## src/rtl/p_hit_min_reader.sv

```systemverilog
// p_hit_min_reader: drains the p_hit_1 result FIFO and reduces each group of
// NUM_TRI signed Q16.16 hit distances to the closest valid hit of that ray.
// One {hit, idx, t} record per ray is pushed into a downstream FIFO.
module p_hit_min_reader #(
    parameter int                 Q_BITS  = 16,
    parameter int                 NUM_TRI = 4,
    parameter int                 IDX_W   = 16,
    parameter logic signed [31:0] T_EPS   = 32'sd1
) (
    input  logic                    clock,
    input  logic                    reset,
    input  logic signed [31:0]      in_dout,
    input  logic                    in_empty,
    output logic                    in_rd_en,
    output logic signed [31:0]      out_t,
    output logic [IDX_W-1:0]        out_idx,
    output logic                    out_hit,
    input  logic                    out_full,
    output logic                    out_wr_en,
    output logic                    busy
);

    // Q_BITS only documents the fixed-point format; comparisons use raw words.
    // An illegal parameter set stops elaboration instead of silently misbehaving.
    generate
        if (NUM_TRI < 1 || NUM_TRI > 65535 || Q_BITS < 0 || Q_BITS > 31 || IDX_W < 1) begin : g_bad_param
            $error("p_hit_min_reader: illegal parameter set");
        end
    endgenerate

    localparam int                 CNT_W    = 16;
    localparam logic [CNT_W-1:0]   LAST_CNT = CNT_W'(NUM_TRI - 1);
    localparam logic signed [31:0] T_INF    = 32'sh7FFFFFFF;

    typedef enum logic {
        S_ACC,
        S_EMIT
    } state_t;

    state_t              state;
    state_t              next_state;
    logic [CNT_W-1:0]    count;
    logic signed [31:0]  best_t;
    logic [IDX_W-1:0]    best_idx;
    logic                best_hit;

    logic                pop;
    logic                take;
    logic                last;
    logic signed [31:0]  cand_t;
    logic [IDX_W-1:0]    cand_idx;
    logic                cand_hit;

    // Candidate best after folding in the element at the FIFO head.
    // Strict less-than means ties keep the earlier (lower) triangle index.
    always_comb begin
        take     = (in_dout > T_EPS) && (in_dout < best_t);
        cand_t   = take ? in_dout : best_t;
        cand_idx = take ? IDX_W'(count) : best_idx;
        cand_hit = take | best_hit;
        last     = (count == LAST_CNT);
    end

    // Handshakes, busy flag and next-state; nothing is popped or written while reset is held.
    always_comb begin
        next_state = state;
        in_rd_en   = 1'b0;
        out_wr_en  = 1'b0;
        pop        = 1'b0;
        busy       = (count != '0) || (state == S_EMIT);
        case (state)
            S_ACC: begin
                in_rd_en = reset && !in_empty;
                pop      = in_rd_en;
                if (pop && last) begin
                    next_state = S_EMIT;
                end
            end
            S_EMIT: begin
                out_wr_en = reset && !out_full;
                if (out_wr_en) begin
                    next_state = S_ACC;
                end
            end
            default: begin
                next_state = S_ACC;
            end
        endcase
    end

    // State register.
    always_ff @(posedge clock or negedge reset) begin
        if (!reset) begin
            state <= S_ACC;
        end else begin
            state <= next_state;
        end
    end

    // Running minimum, element counter and the registered output record.
    always_ff @(posedge clock or negedge reset) begin
        if (!reset) begin
            count    <= '0;
            best_t   <= T_INF;
            best_idx <= '0;
            best_hit <= 1'b0;
            out_t    <= '0;
            out_idx  <= '0;
            out_hit  <= 1'b0;
        end else begin
            if (pop) begin
                best_t   <= cand_t;
                best_idx <= cand_idx;
                best_hit <= cand_hit;
                if (last) begin
                    out_t   <= cand_t;
                    out_idx <= cand_idx;
                    out_hit <= cand_hit;
                    count   <= '0;
                end else begin
                    count <= count + 1'b1;
                end
            end
            if (out_wr_en) begin
                best_t   <= T_INF;
                best_idx <= '0;
                best_hit <= 1'b0;
            end
        end
    end

endmodule

```

## config.mk

```make
export PLATFORM = ihp-sg13g2
export DESIGN_NAME = p_hit_min_reader
export DESIGN_NICKNAME = d
export VERILOG_FILES = /design/src/rtl/p_hit_min_reader.sv
export SDC_FILE = /design/constraint.sdc
export NUM_CORES = 1
export LEC_CHECK = 0
export BUFFER_PORTS_ARGS = -buffer_cell sg13g2_buf_2
export CAP_MARGIN = 20
export CORE_UTILIZATION = 52
export CTS_CLUSTER_DIAMETER = 100
export DETAILED_ROUTE_END_ITERATION = 7
export PLACE_DENSITY = 0.88
export SYNTH_ARGS = -nofsm -noshare
export SYNTH_HDL_FRONTEND = slang
export SYNTH_SLANG_ARGS = --single-unit
```

## constraint.sdc

```tcl
create_clock -name clock -period 1.7 [get_ports clock]
set_clock_uncertainty 0.1 [all_clocks]
set_input_delay 0.085 -clock clock [delete_from_list [all_inputs] [get_ports clock]]
set_output_delay 0.085 -clock clock [all_outputs]
set_load 0.05 [all_outputs]
```

# [Yosys cells after proc, flatten, opt, wreduce, memory -nomap -nowiden]
# Index checks and enable logic that the tools add are counted.
# W data, S select, Z words.
[totals] mem_bits_ro=0 latchBits=0 mem_bits_rw=0 n_memories=0 ff_bits=115 output_inout_bits=52 in_bits=36 wordCells=38
[op_classes] div_mod_pow=0 n_shift=0 n_mul=0 n_addsub=1 bitwise_logic=2 mux=14 n_eq_ne=1 order_cmp=2 reduce_logical=10
[op_table] cell="$mux W32" n=3
[op_table] cell="$mux W16" n=4
[op_table] cell="$gt A32 B2 Y1 const B" n=1
[op_table] cell="$lt A32 B32 Y1" n=1
[op_table] cell="$add A16 B1 Y16 const B" n=1
[op_table] cell="$eq A16 B2 Y1 const B" n=1
[op_table] cell="$reduce_bool A16 Y1" n=1
[op_table] cell="$mux W1" n=6
[op_table] cell="$logic_and A1 B1 Y1" n=4
[op_table] cell="$logic_not A1 Y1" n=2
[op_table] cell="$pmux W1 S2" n=1
[op_table] cell="$reduce_and A2 Y1" n=1
[op_table] cell="$reduce_bool A2 Y1" n=1
[op_table] cell="$logic_or A1 B1 Y1" n=1
[op_table] cell="$not A1 Y1" n=1
[op_table] cell="$or A1 B1 Y1" n=1

# [Logic depth before layout (Yosys ltp)]
[depth] word_depth=5 ltp_mapped=12 depth_no_buf=8

# [Worst setup path after synthesis]
# Ideal clock, no wire load.
[synth_path] path_type="register to register" from="register best_t[17]" to="register best_t[2]" arrival_ns=1.523 period_less_slack_ns=1.745 path_slack_ns=-0.045 stages_incl_launch_ff=13 setup_time_ns=0.122 t_required_ns=1.478 n_path_buf=4 cell_sequence="dfrbpq_1 -> buf_8 -> xnor2_1 -> nor4_2 -> nand4_1 -> nor4_2 -> and4_1 -> nor4_2 -> buf_8 -> nand2_2 -> buf_16 -> buf_16 -> mux2_1"
[synth_via] elab_chain_len=5
[synth_lines] item="start, declared" line="43" source="logic signed [31:0] best_t;"
[synth_lines] item="start signal, assigned" line="112" source="best_t <= cand_t;"
[synth_lines] item="$lt A32 B32 Y1" line="57" source="take = (in_dout > T_EPS) && (in_dout < best_t);"
[synth_lines] item="$logic_and A1 B1 Y1" line="57"
[synth_lines] item="$mux W32" line="58" source="cand_t = take ? in_dout : best_t;"
[synth_lines] item="$mux W32" line="111" source="if (pop) begin"
[synth_lines] item="$mux W32" line="124" source="if (out_wr_en) begin"
# Every way passes these cells. The select of a mux whose other input is x is not followed.
# A chain may end at the register's enable or synchronous reset.

# [Worst setup path after layout]
[layout_path] from="register best_t[8]" to="register out_t[10]"
[layout_via] elab_chain_len=3
[layout_lines] item="$lt A32 B32 Y1" line="57"
[layout_lines] item="$logic_and A1 B1 Y1" line="57"
[layout_lines] item="$mux W32" line="58"
[layout_lines] item="end signal, assigned" line="116" source="out_t <= cand_t;"
[layout_lines] item="end, declared" line="15" source="output logic signed [31:0] out_t,"
# Every way passes these cells.

==> load_flow_metrics.sql <==
INSERT INTO impl_metrics (metric_group, metric, value, unit) VALUES
('timing', 'setup_repair_after_global_routing_missed_its_margin', 'yes', ''),
('route', 'vias_per_cell', '6.32', ''),
('clock_network', 'clockRootBuffer', 'sg13g2_buf_8', ''),
('timing', 'number_of_max_fanout_violations_in_the_final_report', '1', ''),
('worst_setup_path', 'cp_data_arrival_time', '1920', 'ps'),
('finish', 'diodes', '0', ''),
('logic_synthesis', 'synthFlopType', 'sg13g2_dfrbpq_1', ''),
('hold_path', 'holdCritStartpoint', 'in_empty', ''),
('place', 'detailedPlacementHpwl', '16800', 'um'),
('logic_synthesis', 'synth.area.top_cells', 'sg13g2_dfrbpq_1 52%, sg13g2_mux2_1 13%, sg13g2_nor2_1 5.5%', ''),
('hold_path', 'hold_path.class', 'in -> reg', ''),
('floorplan', 'dieArea', '32100', 'um^2'),
('power', 'post-layout-total-power', '13000', 'uW'),
('grt', 'grt_max_degree', '17', ''),
('worst_setup_path', 'worst-endpoint-required', '1840', 'ps'),
('timing', 'max_slew.worst_pin.slew', '282', 'ps'),
('grt', 'via_count_of_the_first_global_routing_pass', '5510', ''),
('timing', 'highest_achievable_clock_rate', '560', 'MHz'),
('logic_synthesis', 'synth_fp_nets', '621', ''),
('finish', 'nFillCells', '775', ''),
('floorplan', 'core-area', '20100', 'um^2'),
('power', 'ir_drop', '16.5', 'mV'),
('logic_synthesis', 'synthCells', '585', ''),
('logic_synthesis', 'yosys.cell_types.count', '33', ''),
('finish', 'finish.instance_area', '14800', 'um^2'),
('floorplan', 'fp.dieW', '179', 'um'),
('timing', 'min_period', '1780', 'ps'),
('finish', 'fraction_of_layout_cells_with_a_size_suffix_above_1', '25.0', '%'),
('logic_synthesis', 'simple_gate_share_of_the_synthesized_area', '15.2', '%'),
('power', 'p_per_area', '876', 'nW/um^2'),
('route', 'first_drt_pass_iteration_count', '5', ''),
('timing', 'report.final.slew_viol_count', '0', ''),
('clock_network', 'numCtsBuffers', '49', ''),
('worst_setup_path', 'critPathKind', 'reg -> reg', ''),
('route', 'drt-initial-drc-count', '407', ''),
('floorplan', 'initial_core_util', '53.8', '%'),
('finish', 'area_delta_synth_final', '37.0', '%'),
('grt', 'globalRouteOverflowTotal', '0', ''),
('floorplan', 'rows', '37', ''),
('route', 'drcViolationCount', '0', ''),
('worst_setup_path', 'critPathCaptureType', 'flip-flop', ''),
('logic_synthesis', 'yosysTopAreaCellShare', '52.2', '%'),
('worst_setup_path', 'setup.reg_to_reg.worst_slack', '-80', 'ps'),
('place', 'numPortBuffers', '87', ''),
('logic_synthesis', 'synth_comb_area_leader', 'simple AND/OR/NAND/NOR gates', ''),
('floorplan', 'die_y', '179', 'um'),
('route', 'average_detailed_routed_wire_length_per_instance', '29.2', 'um'),
('clock_network', 'clkLatencyLatePin', '370', 'ps'),
('status', 'failed_checks', 'max-fanout violations, negative setup slack', ''),
('status', 'result_of_the_run', 'finished, violations left', ''),
('clock_network', 'clk_pin_slew_worst_paths', '20', 'ps'),
('route', 'dr_total_vias', '5441', ''),
('timing', 'timing.final.crit_share', '105', '%'),
('finish', 'final_util', '73.7', '%'),
('grt', 'number_of_antenna_violations_at_the_first_check_in_global_routing', '0', ''),
('logic_synthesis', 'synth-compound-area-share', '8.24', '%'),
('floorplan', 'tap_count', '0', ''),
('timing', 'final-setup-viol-count', '91', ''),
('timing', 'max-slew-margin-rel', '88.7', '%'),
('clock_network', 'tritoncts_clock_tree', 'done', ''),
('logic_synthesis', 'synth-xor-area-share', '3.76', '%'),
('route', 'finalWirelength', '25100', 'um'),
('grt', 'grt_first_pass_wirelength', '38800', 'um'),
('logic_synthesis', 'synthesis.yosys.warnings', '1', ''),
('clock_network', 'clock_net_sink_count', '115', ''),
('logic_synthesis', 'synthMuxAreaShare', '13.3', '%'),
('timing', 'setup_tns', '-4030', 'ps'),
('worst_setup_path', 'critical_path_peak_fanout', '5', ''),
('logic_synthesis', 'synth_area', '10800', 'um^2'),
('timing', 'fin_ws', '-84.4', 'ps'),
('worst_setup_path', 'startpoint_class_of_the_critical_path', 'flip-flop', '');
[what timing repair did]
item,in CTS,in global routing
endpoints found under the hold margin,54,0
gates resized for setup,31,33
hold buffers,31,0
pin swaps,39,8
setup buffers,11,3
setup endpoints to repair,96,99
[path summary, 6_finish.rpt]
| kind | cells after the start | end |
|---|---|---|
| max | 10 | out_t[10] |
| max reg2reg | 10 | out_t[10] |
| min in group asynchronous | 2 | best_t[1] |
| min reg2reg | 2 | out_t[17] |
| max in group asynchronous | 7 | out_t[17] |
| min | 5 | count[4] |
[kinds of logic after synthesis]
family / count (synthesis)
buffers and inverters: 91
multiplexers: 79
AND/OR/NAND/NOR: 185
flip-flops: 115
XOR/XNOR: 28
AO/OA/AOI/OAI: 87
[layout by cell type, fill, tap and decap left out]
master / netlist / routed
sg13g2_dfrbpq_1: 115 / 110
sg13g2_buf_2: 2 / 95
sg13g2_buf_1: 15 / 90
sg13g2_nor2_1: 82 / 79
sg13g2_mux2_1: 79 / 79
sg13g2_inv_1: 61 / 72
sg13g2_buf_8: 6 / 54
sg13g2_dlygate4sd3_1: 0 / 31
sg13g2_and2_1: 26 / 26
sg13g2_a21oi_2: 0 / 23
sg13g2_buf_16: 3 / 19
sg13g2_o21ai_1: 17 / 17
sg13g2_xnor2_1: 17 / 17
sg13g2_a21oi_1: 39 / 16
sg13g2_nor2b_1: 15 / 15
sg13g2_a21o_1: 15 / 15
sg13g2_nand2_1: 14 / 14
sg13g2_a22oi_1: 11 / 11
sg13g2_xor2_1: 11 / 11
sg13g2_nor4_1: 12 / 10
sg13g2_nand4_1: 10 / 10
sg13g2_nor4_2: 4 / 6
sg13g2_nand3_1: 5 / 5
sg13g2_a221oi_1: 5 / 5
sg13g2_dfrbpq_2: 0 / 5
sg13g2_nor2_2: 1 / 4
sg13g2_buf_4: 4 / 4
sg13g2_and3_1: 4 / 3
sg13g2_inv_2: 0 / 2
sg13g2_nand2b_1: 2 / 2
sg13g2_or4_1: 2 / 2
sg13g2_nor3_1: 2 / 2
sg13g2_and4_1: 2 / 2
sg13g2_nand3b_1: 1 / 1
sg13g2_or2_1: 1 / 1
sg13g2_nand2_2: 1 / 1
sg13g2_nor2b_2: 1 / 1
sg13g2_and3_2: 0 / 1
[cell usage after synthesis (all sizes together), types with 2 or more instances]
| cell | number |
|---|---|
| o21ai | 17 |
| and4 | 2 |
| a22oi | 11 |
| mux2 | 79 |
| nand2 | 15 |
| nand4 | 10 |
| a221oi | 5 |
| nor2b | 16 |
| xnor2 | 17 |
| nand3 | 5 |
| a21o | 15 |
| or4 | 2 |
| nand2b | 2 |
| nor3 | 2 |
| nor4 | 16 |
| a21oi | 39 |
| and3 | 4 |
| buf | 30 |
| nor2 | 83 |
| dfrbpq | 115 |
| and2 | 26 |
| inv | 61 |
| xor2 | 11 |
[power by group]
part           internal [uW]  total [uW]  switching, uW
Sequential              4960        5370            416
Clock                   2810        3920           1120
Combinational           1620        3660           2030
[final cells by class]
type / count / area [um^2] / area share, %
clock buffer: 49 / 1500 / 10.2
timing repair buffer: 244 / 2710 / 18.3
clock inverter: 13 / 70.8 / 0.478
inverter: 61 / 336 / 2.27
sequential: 115 / 5640 / 38.1
multi-input combinational: 379 / 4530 / 30.6
[metal layers]
layer | routed length (um) | share of wire, % | GRT usage (%)
Metal2 | 13800 | 55 | 29.3
Metal4 | 1510 | 6.0 | 0.408
Metal3 | 9800 | 39 | 14.3
Metal5 | 30 | 0.12 | 0
[worst max-delay path, stage by stage, from the launching register on]
cell	delay, ps
sg13g2_dfrbpq_1	190
sg13g2_a22oi_1	110
sg13g2_o21ai_1	90
sg13g2_nor2_2	70
sg13g2_nand4_1	170
sg13g2_and4_1	160
sg13g2_nor4_2	230
sg13g2_buf_4	200
sg13g2_buf_8	90
sg13g2_mux2_1	170
sg13g2_a21oi_2	70
[stage by stage]
step / hold WS (ps) / worst slack (ps) / cells
final: 10.3 / -84.4 / 861
after floorplan: 82.0 / 1.12 / 585
after global routing: 13.6 / -217 / 861
after detailed placement: 193 / -109 / 754
after global placement: 191 / -34.7 / 753
after CTS: 6.46 / -81.6 / 858
[sequential cells by signal, indices dropped and copies added, names as in the netlist]
signal    cells
best_t       32
out_t        32
best_idx     16
count        16
out_idx      16
best_hit      1
out_hit       1
state         1
Note: power is estimated with default switching activity, not from simulation.
